### config.mk
export PLATFORM = asap7
export DESIGN_NAME = dcache_req_arbiter
export DESIGN_NICKNAME = d
export VERILOG_FILES = /design/src/rtl/dcache_req_arbiter.sv
export SDC_FILE = /design/constraint.sdc
export NUM_CORES = 1
export LEC_CHECK = 0
export BUFFER_PORTS_ARGS = -buffer_cell BUFx2_ASAP7_75t_R
export CORE_MARGIN = 2.5
export CORE_UTILIZATION = 30
export CORNER = WC
export DETAILED_ROUTE_END_ITERATION = 10
export HOLD_SLACK_MARGIN = 3.0
export PLACE_DENSITY = 0.68
export RECOVER_POWER = 100
export REMOVE_ABC_BUFFERS = 1
export SLEW_MARGIN = 40
export SYNTH_ARGS = -nofsm -noshare
export SYNTH_HDL_FRONTEND = slang
export SYNTH_SLANG_ARGS = --single-unit
### constraint.sdc
# times in ps, capacitances in fF
create_clock -name clock -period 445 [get_ports clock]
set_input_delay 22.25 -clock clock [delete_from_list [all_inputs] [get_ports clock]]
set_output_delay 22.25 -clock clock [all_outputs]
set_load 1 [all_outputs]
### src/rtl/dcache_req_arbiter.sv
// dcache_req_arbiter: N_IN-way request arbiter that feeds a single registered
// output slot. It uses fixed priority (lowest index wins) when RR_MODE=0 and
// round-robin when RR_MODE=1.
// Optional build macro DCACHE_REQ_ARB_PERF_EN adds the io_perf_conflict counter.
module dcache_req_arbiter #(
  parameter int N_IN    = 4,
  parameter int WAY_W   = 8,
  parameter int ADDR_W  = 36,
  parameter int RR_MODE = 0
) (
  input  logic                      clock,
  input  logic                      reset,
  input  logic [N_IN-1:0]           io_in_valid,
  output logic [N_IN-1:0]           io_in_ready,
  input  logic [N_IN*WAY_W-1:0]     io_in_way_en,
  input  logic [N_IN*ADDR_W-1:0]    io_in_addr,
  output logic                      io_out_valid,
  input  logic                      io_out_ready,
  output logic [WAY_W-1:0]          io_out_way_en,
  output logic [ADDR_W-1:0]         io_out_addr,
  output logic [$clog2(N_IN)-1:0]   io_out_chosen
`ifdef DCACHE_REQ_ARB_PERF_EN
  ,
  output logic [31:0]               io_perf_conflict
`endif
);

  localparam int IDX_W = $clog2(N_IN);

  logic              out_valid_q, out_valid_d;
  logic [WAY_W-1:0]  out_way_q, out_way_d;
  logic [ADDR_W-1:0] out_addr_q, out_addr_d;
  logic [IDX_W-1:0]  out_chosen_q, out_chosen_d;
  logic [IDX_W-1:0]  ptr_q, ptr_d;

  logic [IDX_W-1:0]  start_ptr;
  logic [IDX_W-1:0]  win_idx;
  logic              found;
  logic [N_IN-1:0]   grant;
  logic              en;
  logic              xfer;

  // Priority search that starts at start_ptr and wraps at N_IN-1. In fixed
  // mode the search always starts at 0.
  always_comb begin
    logic [IDX_W:0] cand;
    start_ptr = (RR_MODE != 0) ? ptr_q : '0;
    grant     = '0;
    win_idx   = '0;
    found     = 1'b0;
    cand      = '0;
    for (int k = 0; k < N_IN; k++) begin
      cand = {1'b0, start_ptr} + (IDX_W+1)'(k);
      if (cand >= (IDX_W+1)'(N_IN)) begin
        cand = cand - (IDX_W+1)'(N_IN);
      end
      if (!found && io_in_valid[cand[IDX_W-1:0]]) begin
        found   = 1'b1;
        win_idx = cand[IDX_W-1:0];
      end
    end
    grant[win_idx] = found;
  end

  // Load enable, handshake back to requesters, and the next output slot.
  always_comb begin
    en           = !out_valid_q || io_out_ready;
    xfer         = en && found;
    io_in_ready  = reset ? '0 : (grant & {N_IN{en}});
    out_valid_d  = out_valid_q;
    out_way_d    = out_way_q;
    out_addr_d   = out_addr_q;
    out_chosen_d = out_chosen_q;
    ptr_d        = ptr_q;
    if (xfer) begin
      out_valid_d  = 1'b1;
      out_way_d    = io_in_way_en[int'(win_idx)*WAY_W +: WAY_W];
      out_addr_d   = io_in_addr[int'(win_idx)*ADDR_W +: ADDR_W];
      out_chosen_d = win_idx;
      if (RR_MODE != 0) begin
        ptr_d = (win_idx == IDX_W'(N_IN-1)) ? '0 : win_idx + IDX_W'(1);
      end
    end else if (io_out_ready) begin
      out_valid_d = 1'b0;
    end
  end

  // Output slot and round-robin pointer registers.
  always_ff @(posedge clock) begin
    if (reset) begin
      out_valid_q  <= 1'b0;
      out_way_q    <= '0;
      out_addr_q   <= '0;
      out_chosen_q <= '0;
      ptr_q        <= '0;
    end else begin
      out_valid_q  <= out_valid_d;
      out_way_q    <= out_way_d;
      out_addr_q   <= out_addr_d;
      out_chosen_q <= out_chosen_d;
      ptr_q        <= ptr_d;
    end
  end

  assign io_out_valid  = out_valid_q;
  assign io_out_way_en = out_way_q;
  assign io_out_addr   = out_addr_q;
  assign io_out_chosen = out_chosen_q;

`ifdef DCACHE_REQ_ARB_PERF_EN
  logic [31:0]    conflict_q, conflict_d;
  logic [IDX_W:0] n_valid;

  // Count transfer cycles that had competing requesters, saturating.
  always_comb begin
    n_valid = '0;
    for (int i = 0; i < N_IN; i++) begin
      n_valid = n_valid + (IDX_W+1)'(io_in_valid[i]);
    end
    conflict_d = conflict_q;
    if (xfer && n_valid >= (IDX_W+1)'(2) && conflict_q != 32'hFFFF_FFFF) begin
      conflict_d = conflict_q + 32'd1;
    end
  end

  // Conflict counter register.
  always_ff @(posedge clock) begin
    if (reset) conflict_q <= '0;
    else       conflict_q <= conflict_d;
  end

  assign io_perf_conflict = conflict_q;
`endif

endmodule
==> summary.md, run 1 <==
| Metric | Value |
|---|---|
| Synth area leaders | `DFFHQNx1 28%, AOI211x1 15%, AND3x1 9.0%` |
| Setup Fix Bufs, Post-CTS | `0` |
| WL/cell | `2.44 um` |
| Wl on M2 | `673 um` |
| Final-stage net count | `942` |
| I/O Pins | `234` |
| Leading area contributor after synthesis | `DFFHQNx1` |
| CP Max Fanout | `23` |
| Crit path kind | `reg2out` |
| Initial Utilization | `0.312` |
| Final setup violation count | `0` |
| Yosys cell types | `21` |
| Power Total | `0.000277 W` |
| Layout cell share with drive strength beyond 1 | `0.593` |
| Minimum clock period | `424 ps` |
| Post-route cell area | `77.8 um2` |
| Max-cap violations | `0` |
| Worst path slowest cell | `DFFHQNx1` |
| Sequential share of power | `0.406` |
| Clock buffer depth | `2` |
| Post-synthesis register bit count | `47` |
| Die height | `17.9 um` |
| Routed Antenna Nets | `0` |
| HPWL after DPL | `1.61 mm` |
| R2R setup slack | `23 ps` |
| DR pass1 iterations | `4` |
| RSZ-0062 raised after global routing | `false` |
| CTS tree | `built` |
| Status | `finished, final reports clean` |
| Worst clock skew | `4.70 ps` |
| CP Capture Type | `output port` |
| VDD IR max | `0.00126 V` |
| Req. time, crit path | `423 ps` |
| GRT Total Usage | `0.0743` |
| Fmax | `2.36 GHz` |
| WL M4 | `277 um` |
| Int Power | `0.000194 W` |
| 1st-iter DRT viols | `136` |
| Pwr Density | `3570 nW/um2` |
| Clock sink count | `47` |
| Core box area | `159 um2` |
| DR vias/cell | `6.54` |
| Die area | `319 um2` |
| Htree depth | `2` |
| Final hold violation count | `0` |
| Pleak | `906 nW` |
| Slew of the pin with the lowest slew margin | `160 ps` |
| Routed WL | `2.08 mm` |
| Die Wd | `17.9 um` |
| Crit-path max cell delay | `95 ps` |
| Worst-Skew Late Latency | `85 ps` |
| Grt total ovfl | `0` |
| M3 wire length | `852 um` |
| Vias in the first global route | `5366` |
| Sw power | `0.0000830 W` |
| Post-Place Setup Slack | `41.2 ps` |
| Max Slew Vio Count | `0` |
| Fin crit share | `0.954` |
| Commonest non-fill, non-tap cells in the layout | `381 x BUFx2, 93 x INVx1, 51 x AND3x1, 47 x DFFHQNx1, 42 x AOI211x1` |
| First-pass GRT wire length | `2.97 mm` |
| Syn Inst Count | `407` |
| Ant. Diodes | `0` |
| CTS root buf | `BUFx4` |
| Rel. slew slack | `0.501` |
| IO buf count | `233` |
| Gate power share | `0.389` |
| Area Growth Syn to Fin | `57.0%` |
| Synth Warn # | `1` |
| Final TNS setup | `0 ps` |
| Commonest non-fill, non-tap cell in the layout | `BUFx2` |
| Reg clk slew, reported paths | `42 ps` |
| CTS Buf Count | `5` |
| Switching share of power | `0.299` |
| Row count | `46` |
| Crit path DAT | `402 ps` |
| Worst-path cell chain | `OR2x2, BUFx6f, AND2x2, AND4x1, BUFx2` |
| Detailed-route DRC error count | `0` |
| Clock Power Share | `0.206` |
| Setup crit start kind | `register` |
| Synth top area share | `0.277` |
| Vias | `5571` |
| Syn avg cell area | `0.122 um2` |
| Register area share after synthesis | `0.277` |
| Gpl congestion | `0.561` |
| Hold Crit Class | `in2reg` |
| Worst Slack Setup Final | `20.6 ps` |
| DP Area | `66.7 um2` |
| Post-Syn Area | `49.5 um2` |
| Largest net degree at the start of global routing | `45` |
[state kept, by name (all words and copies together) (netlist names)]
signal and cells:
io_out_way_en 8, io_out_valid 1, io_out_addr 36, io_out_chosen 2
[synth_stat cells, drive strengths merged]
library cell  count
OR2               1
AO32              1
INV              94
AO221            23
NAND2             3
AOI211           42
OR4               1
AND2              2
AND3             51
AND4              1
AND5             22
DFFHQN           47
AO222            22
OA21             24
BUF              45
NOR2              2
AO21             26
[final cells by class]
cell class / instances / area [um2]
tap: 92 / 2.68
multi-input combinational: 221 / 27.5
timing repair buffer: 390 / 29.0
inverter: 94 / 4.13
clock buffer: 8 / 0.816
sequential: 47 / 13.7
fill: 805 / 81.2
[cell families (layout without fill, tap and decap cells)]
family	Yosys count	after routing	share of synthesized area
buffers and inverters	139	492	0.170
AO/OA/AOI/OAI	138	138	0.391
AND/OR/NAND/NOR	83	83	0.162
flip-flops	47	47	0.277
[critical path, delay by kind of cell (launching register included)]
family / cells / cell delay [ps]
buf+inv: 2 / 76
flops: 1 / 95
simple gates: 3 / 143
[per-stage QoR]
stage | hold WS, ps | instances | utilization
after floorplan | 37.0 | 362 | -
after global placement | 69.5 | 703 | 0.418
after detailed placement | 69.9 | 705 | 0.419
after CTS | 3.10 | 822 | 0.475
after global routing | 3.02 | 852 | 0.489
final | 8.76 | 852 | 0.489
[layer usage]
layer  vias up  global-route usage
M3         429               0.131
M2        2782               0.129
M7           -                   0
M1        2200                   -
M4         158              0.0497
M5           2              0.0606
M6           0                   0
[power by group through the flow]
stage	clock network, W	registers (W)	logic, W
after floorplan	0	0.000116	0.0000470
after global placement	0	0.000116	0.0000886
after detailed placement	0	0.000116	0.0000902
after CTS	0.0000587	0.000113	0.000104
after global routing	0.0000618	0.000113	0.000114
final	0.0000570	0.000113	0.000108
[worst paths after layout]
kind	start	to	depth (start not counted)
max	io_out_valid	io_in_ready[3]	5
min	io_in_addr[128]	io_out_addr[20]	5
max reg2reg	io_out_valid	io_out_addr[11]	7
min reg2reg	io_out_addr[29]	io_out_addr[29]	1
[timing repair]
| action | in CTS | in global routing |
|---|---|---|
| resized for setup | 1 | 5 |
| pin swaps | 0 | 0 |
| cloned | 0 | 0 |
| setup endpoints to repair | 3 | 22 |
| hold endpoints to repair | 23 | 21 |
| hold buffers | 109 | 30 |
No activity file was read; power rests on OpenSTA's default activity.
==> run 2, diff against run 1 <==
--- a/config.mk
+++ b/config.mk
@@ -13,8 +13,8 @@
 export HOLD_SLACK_MARGIN = 3.0
 export PLACE_DENSITY = 0.68
 export RECOVER_POWER = 100
-export REMOVE_ABC_BUFFERS = 1
 export SLEW_MARGIN = 40
 export SYNTH_ARGS = -nofsm -noshare
 export SYNTH_HDL_FRONTEND = slang
 export SYNTH_SLANG_ARGS = --single-unit
+export TNS_END_PERCENT = 10
==> run 2 against run 1 <==
Global-route usage grew 0.16 points; worst hold slack worse by 2.1 ps; via count is 1.1% lower; combinational power barely moved; sequential power about the same; sequential share of layout area grew 0.38 points; core utilization down 1.0 points; clock power is 5.8% higher; non-clock buffer count decreased by 22; die area is the same; largest cell class is now multi-input gates; setup slack got worse by 4.8 ps.
==> summary.md, run 2 (synthesis results as in run 1) <==
| Metric | Value |
|---|---|
| Setup crit start | `io_out_valid` |
| Routed Antenna Nets | `0` |
| Fmax | `2.33 GHz` |
| HPWL after DPL | `1.69 mm` |
| Switching share of power | `0.297` |
| Core box area | `159 um2` |
| Worst-Skew Late Latency | `84 ps` |
| Req. time, crit path | `530 ps` |
| Setup Fix Bufs, Post-CTS | `0` |
| Worst reg2reg path endpoint | `io_out_addr[2]` |
| IO buf count | `233` |
| Grt total ovfl | `0` |
| Gpl congestion | `0.543` |
| Worst hold start | `io_in_addr[104]` |
| R2R setup slack | `16 ps` |
| Final setup violation count | `0` |
| Final-stage net count | `920` |
| Gate power share | `0.378` |
| Worst path slowest cell | `DFFHQNx1` |
| DR vias/cell | `6.64` |
| Final TNS setup | `0 ps` |
| Initial Utilization | `0.312` |
| Mapped Nets | `590` |
| Die area | `319 um2` |
| FF-to-FF path depth | `7` |
| CTS root buf | `BUFx4` |
| Sequential share of power | `0.405` |
| Clock sink count | `47` |
| Sw power | `0.0000825 W` |
| Die height | `17.9 um` |
| Wl on M2 | `703 um` |
| DR pass1 iterations | `4` |
| I/O Pins | `234` |
| CP top delay family | `simple AND/OR/NAND/NOR gates` |
| CTS Buf Count | `5` |
| Most used cell, CP | `BUFx6f` |
| Buf/Inv on CP | `3` |
| Worst clock skew | `5.07 ps` |
| CTS tree | `built` |
| Hold Crit Class | `in2reg` |
| Status | `finished, final reports clean` |
| Ant. Diodes | `0` |
| Clock Power Share | `0.217` |
| Power Total | `0.000278 W` |
| Routed WL | `2.10 mm` |
| Commonest non-fill, non-tap cell in the layout | `BUFx2` |
| Crit path DAT | `514 ps` |
| Hold path endpoint | `io_out_addr[32]` |
| Setup crit start kind | `register` |
| Minimum clock period | `429 ps` |
| Int Power | `0.000195 W` |
| VDD IR max | `0.00145 V` |
| Clock buffer depth | `2` |
| Pleak | `882 nW` |
| Crit Reg-Reg Startpoint | `io_out_valid` |
| Crit path kind | `reg2reg` |
| Reg clk slew, reported paths | `41 ps` |
| Commonest non-fill, non-tap cells in the layout | `356 x BUFx2, 93 x INVx1, 51 x AND3x1, 47 x DFFHQNx1, 42 x AOI211x1` |
| Largest net degree at the start of global routing | `38` |
| CP Capture Type | `register` |
| GRT Total Usage | `0.0760` |
| Htree depth | `2` |
| Final hold violation count | `0` |
| Crit-path max cell delay | `96 ps` |
| RSZ-0062 raised after global routing | `false` |
| Hold Path Depth | `4` |
| 1st-iter DRT viols | `122` |
| Die Wd | `17.9 um` |
| Max reg flops | `36` |
| WL/cell | `2.53 um` |
| Worst-path cell chain | `OR2x2, AND2x2, BUFx6f, BUFx6f, AO222x2, BUFx2, OA21x2` |
| Layout cell share with drive strength beyond 1 | `0.581` |
| Vias in the first global route | `5305` |
| Fin crit share | `0.965` |
| Vias | `5512` |
| First-pass GRT wire length | `3.03 mm` |
| M3 wire length | `795 um` |
| Rel. slew slack | `0.528` |
| WL M4 | `422 um` |
| Pwr Density | `3650 nW/um2` |
| Max Slew Vio Count | `0` |
| Slew of the pin with the lowest slew margin | `151 ps` |
| Max-cap violations | `0` |
| Row count | `46` |
| Detailed-route DRC error count | `0` |
| Area Growth Syn to Fin | `53.7%` |
| CP Max Fanout | `12` |
==> run 2: area by class of cell <==
| cell class | instances | area [um2] |
|---|---|---|
| inverters | 94 | 4.13 |
| clock buffers | 7 | 0.831 |
| multi-input cells | 221 | 27.5 |
| clock inverters | 1 | 0.0729 |
| flip-flops and latches | 47 | 13.7 |
| repair buffers | 368 | 27.3 |
| well taps | 92 | 2.68 |
| fillers | 802 | 82.8 |
==> run 2: stage by stage <==
step	util	instance area [um2]	hold slack (ps)	worst slack (ps)	cells
2_1_floorplan	-	49.5	41.0	92.8	407
3_3_place_gp	0.419	66.5	69.5	30.3	705
3_5_place_dp	0.421	67.0	71.0	37.5	708
4_1_cts	0.470	74.6	3.04	3.71	809
5_1_grt	0.479	76.1	3.64	0.412	830
6_report	0.479	76.1	6.65	15.8	830
==> run 2: worst register-to-register path, stage by stage (launching register included) <==
cell,delay (ps)
DFFHQNx1,96
OR2x2,62
AND2x2,62
BUFx6f,45
BUFx6f,35
AO222x2,66
BUFx2,31
OA21x2,35
==> run 2: how the worst max path moves through the flow <==
stage	end	slack [ps]	depth (start not counted)
2_1_floorplan	io_out_addr[18]	93	7
5_1_grt	io_out_addr[1]	0.4	8
3_3_place_gp	io_out_addr[30]	30	4
6_report	io_out_addr[2]	16	7
3_5_place_dp	io_out_addr[32]	37	6
4_1_cts	io_out_addr[25]	4	7
==> run 2: per-layer routing <==
| metal | up-vias | GRT usage | share of wire |
|---|---|---|---|
| M7 | - | 0 | 0 |
| M2 | 2770 | 0.141 | 0.34 |
| M5 | 0 | 0.0410 | 0.083 |
| M3 | 472 | 0.124 | 0.38 |
| M1 | 2156 | - | - |
| M4 | 114 | 0.0737 | 0.20 |
| M6 | 0 | 0 | 0 |
==> run 2: repair_timing <==
| action | CTS | global route |
|---|---|---|
| endpoints found under the hold margin | 27 | 18 |
| setup endpoints to repair | 0 | 19 |
| hold buffers | 93 | 21 |
| resized for setup | 0 | 2 |
==> run 2: power groups by stage <==
stage	registers, W	logic, W	clock network, W
floorplan	0.000116	0.0000546	0
CTS	0.000113	0.000103	0.0000623
global route	0.000113	0.000111	0.0000653
finish	0.000113	0.000105	0.0000603
detailed placement	0.000116	0.0000906	0
global placement	0.000116	0.0000886	0
==> run 3, diff against run 2 <==
--- a/config.mk
+++ b/config.mk
@@ -7,12 +7,13 @@
 export LEC_CHECK = 0
 export BUFFER_PORTS_ARGS = -buffer_cell BUFx2_ASAP7_75t_R
 export CORE_MARGIN = 2.5
-export CORE_UTILIZATION = 30
+export CORE_UTILIZATION = 47
 export CORNER = WC
+export CTS_BUF_LIST = BUFx4_ASAP7_75t_R
 export DETAILED_ROUTE_END_ITERATION = 10
 export HOLD_SLACK_MARGIN = 3.0
-export PLACE_DENSITY = 0.68
-export RECOVER_POWER = 100
+export PLACE_DENSITY = 0.93
+export RECOVER_POWER = 50
 export SLEW_MARGIN = 40
 export SYNTH_ARGS = -nofsm -noshare
 export SYNTH_HDL_FRONTEND = slang
==> run 3 against run 2 <==
Design area decreased by 6.1%; critical path depth shrank 2; flip-flop and latch count did not move; register-to-register slack gained 3 ps; combinational power decreased by 5%; via count decreased by 0.98%; critical endpoint is now io_in_ready[3]; largest cell class unchanged.
==> summary.md, run 3 (synthesis results as in run 1) <==
| Metric | Value |
|---|---|
| Hold Crit Class | `in2reg` |
| Die height | `15.3 um` |
| Rel. slew slack | `0.471` |
| FF/Latch Area | `13.7 um2` |
| Clock sink count | `47` |
| Row count | `37` |
| Grt total ovfl | `0` |
| Fill cells | `502` |
| Req. time, crit path | `423 ps` |
| DR pass1 iterations | `4` |
| Commonest non-fill, non-tap cell in the layout | `BUFx2` |
| Setup crit start kind | `register` |
| Vias in the first global route | `5218` |
| Minimum clock period | `427 ps` |
| Worst Slack Setup Final | `17.5 ps` |
| Final TNS setup | `0 ps` |
| Worst clock skew | `4.33 ps` |
| Detailed-route DRC error count | `0` |
| R2R setup slack | `19 ps` |
| VDD IR max | `0.00176 V` |
| Clock buffer depth | `2` |
| Ant. Diodes | `0` |
| Final setup violation count | `0` |
| Gpl congestion | `0.565` |
| Final-stage net count | `867` |
| Max Slew Vio Count | `0` |
| Core box area | `102 um2` |
| CTS tree | `built` |
| I/O Pins | `234` |
| Final hold violation count | `0` |
| Status | `finished, final reports clean` |
| Die area | `233 um2` |
| Initial Utilization | `0.486` |
| Die Wd | `15.3 um` |
| 1st-iter DRT viols | `252` |
| Slew of the pin with the lowest slew margin | `169 ps` |
| CP Max Fanout | `28` |
| Crit path DAT | `405 ps` |
| First-pass GRT wire length | `2.91 mm` |
| Crit-path max cell delay | `95 ps` |
| M3 Usage GRT | `0.177` |
| Max reg flops | `36` |
| Max-cap violations | `0` |
| DR vias/cell | `7.21` |
| Pleak | `836 nW` |
| WL/cell | `2.70 um` |
| Worst path slowest cell | `DFFHQNx1` |
| Worst-path cell chain | `OR2x2, BUFx6f, AND2x2, AND4x1, BUFx2` |
| Pwr Density | `3660 nW/um2` |
| RSZ-0062 raised after global routing | `false` |
| Grt M4 use | `0.0960` |
| Layout cell share with drive strength beyond 1 | `0.548` |
| Setup Fix Bufs, Post-CTS | `0` |
| Power Total | `0.000261 W` |
| Reg clk slew, reported paths | `38 ps` |
| Commonest non-fill, non-tap cells in the layout | `304 x BUFx2, 93 x INVx1, 51 x AND3x1, 47 x DFFHQNx1, 42 x AOI211x1` |
| CTS root buf | `BUFx4` |
| GRT Total Usage | `0.101` |
| Worst-Skew Late Latency | `82 ps` |
| Area Growth Syn to Fin | `44.3%` |
| Vias | `5458` |
| Fmax | `2.34 GHz` |
| Busiest layer in global routing | `M2` |
| M2 Resource Use GR | `0.180` |
| Routed Antenna Nets | `0` |
| HPWL after DPL | `1.61 mm` |
| Post-Place Setup Slack | `51.5 ps` |
| Htree depth | `2` |
| CTS Buf Count | `5` |
| Routed WL | `2.05 mm` |
| Largest net degree at the start of global routing | `46` |
| Crit path kind | `reg2out` |
| Mapped Nets | `590` |
| CP Capture Type | `output port` |
| Multi-input logic area | `27.5 um2` |
| IO buf count | `233` |
| Fin crit share | `0.961` |
[run 3: cell count changes in the layout (fill, tap and decap cells not counted), sizes merged]
cell	before	now
INV	95	94
BUF	375	321
[run 3: worst paths after layout]
kind	start	endpoint	cells after the start
hold reg to reg	io_out_chosen[1]	io_out_chosen[1]	2
setup / recovery	io_out_valid	io_in_ready[3]	5
hold / removal	io_in_addr[76]	io_out_addr[4]	3
setup reg to reg	io_out_valid	io_out_addr[5]	7
[run 3: worst max-delay path, delay by kind of cell, from the launching register on]
kind	cells	cell delay, ps
buffers and inverters	2	80
and+or+nand+nor	3	146
DFF	1	95
[run 3: per-stage QoR]
| stage | area (um2) | std cells | hold WS [ps] | utilization |
|---|---|---|---|---|
| 6_report | 71.5 | 757 | 6.22 | 0.701 |
| 5_1_grt | 71.5 | 757 | 3.75 | 0.701 |
| 4_1_cts | 71.5 | 757 | 4.58 | 0.701 |
| 3_3_place_gp | 65.6 | 683 | 70.0 | 0.643 |
| 2_1_floorplan | 49.5 | 407 | 41.0 | - |
| 3_5_place_dp | 66.1 | 687 | 70.8 | 0.649 |
[run 3: where the power goes]
group / switching [W] / total [W] / internal [W] / leakage (nW)
logic: 0.0000444 / 0.0000996 / 0.0000545 / 693
clock network: 0.0000300 / 0.0000491 / 0.0000191 / 9.90
registers: 0.00000415 / 0.000113 / 0.000109 / 134
total: 0.0000785 / 0.000261 / 0.000182 / 836
[run 3: metal layers]
layer / wire, um / share of wire
M2: 614 / 0.30
M3: 829 / 0.41
M4: 428 / 0.21
M5: 172 / 0.084
M6: 0 / 0
M7: 0 / 0
[run 3: cell type report]
| class | instances | share of cell area |
|---|---|---|
| Multi-Input combinational cell | 221 | 0.384 |
| Timing Repair Buffer | 315 | 0.328 |
| Sequential cell | 47 | 0.192 |
| Inverter | 94 | 0.0577 |
| Tap cell | 74 | 0.0302 |
| Clock buffer | 6 | 0.00856 |
[run 3: repair_timing]
action / CTS / global route
resized for setup: 2 / 2
endpoints found under the setup margin: 3 / 3
hold endpoints to repair: 22 / 0
hold buffers: 64 / 0
pin swaps: 0 / 1
cloned: 0 / 0
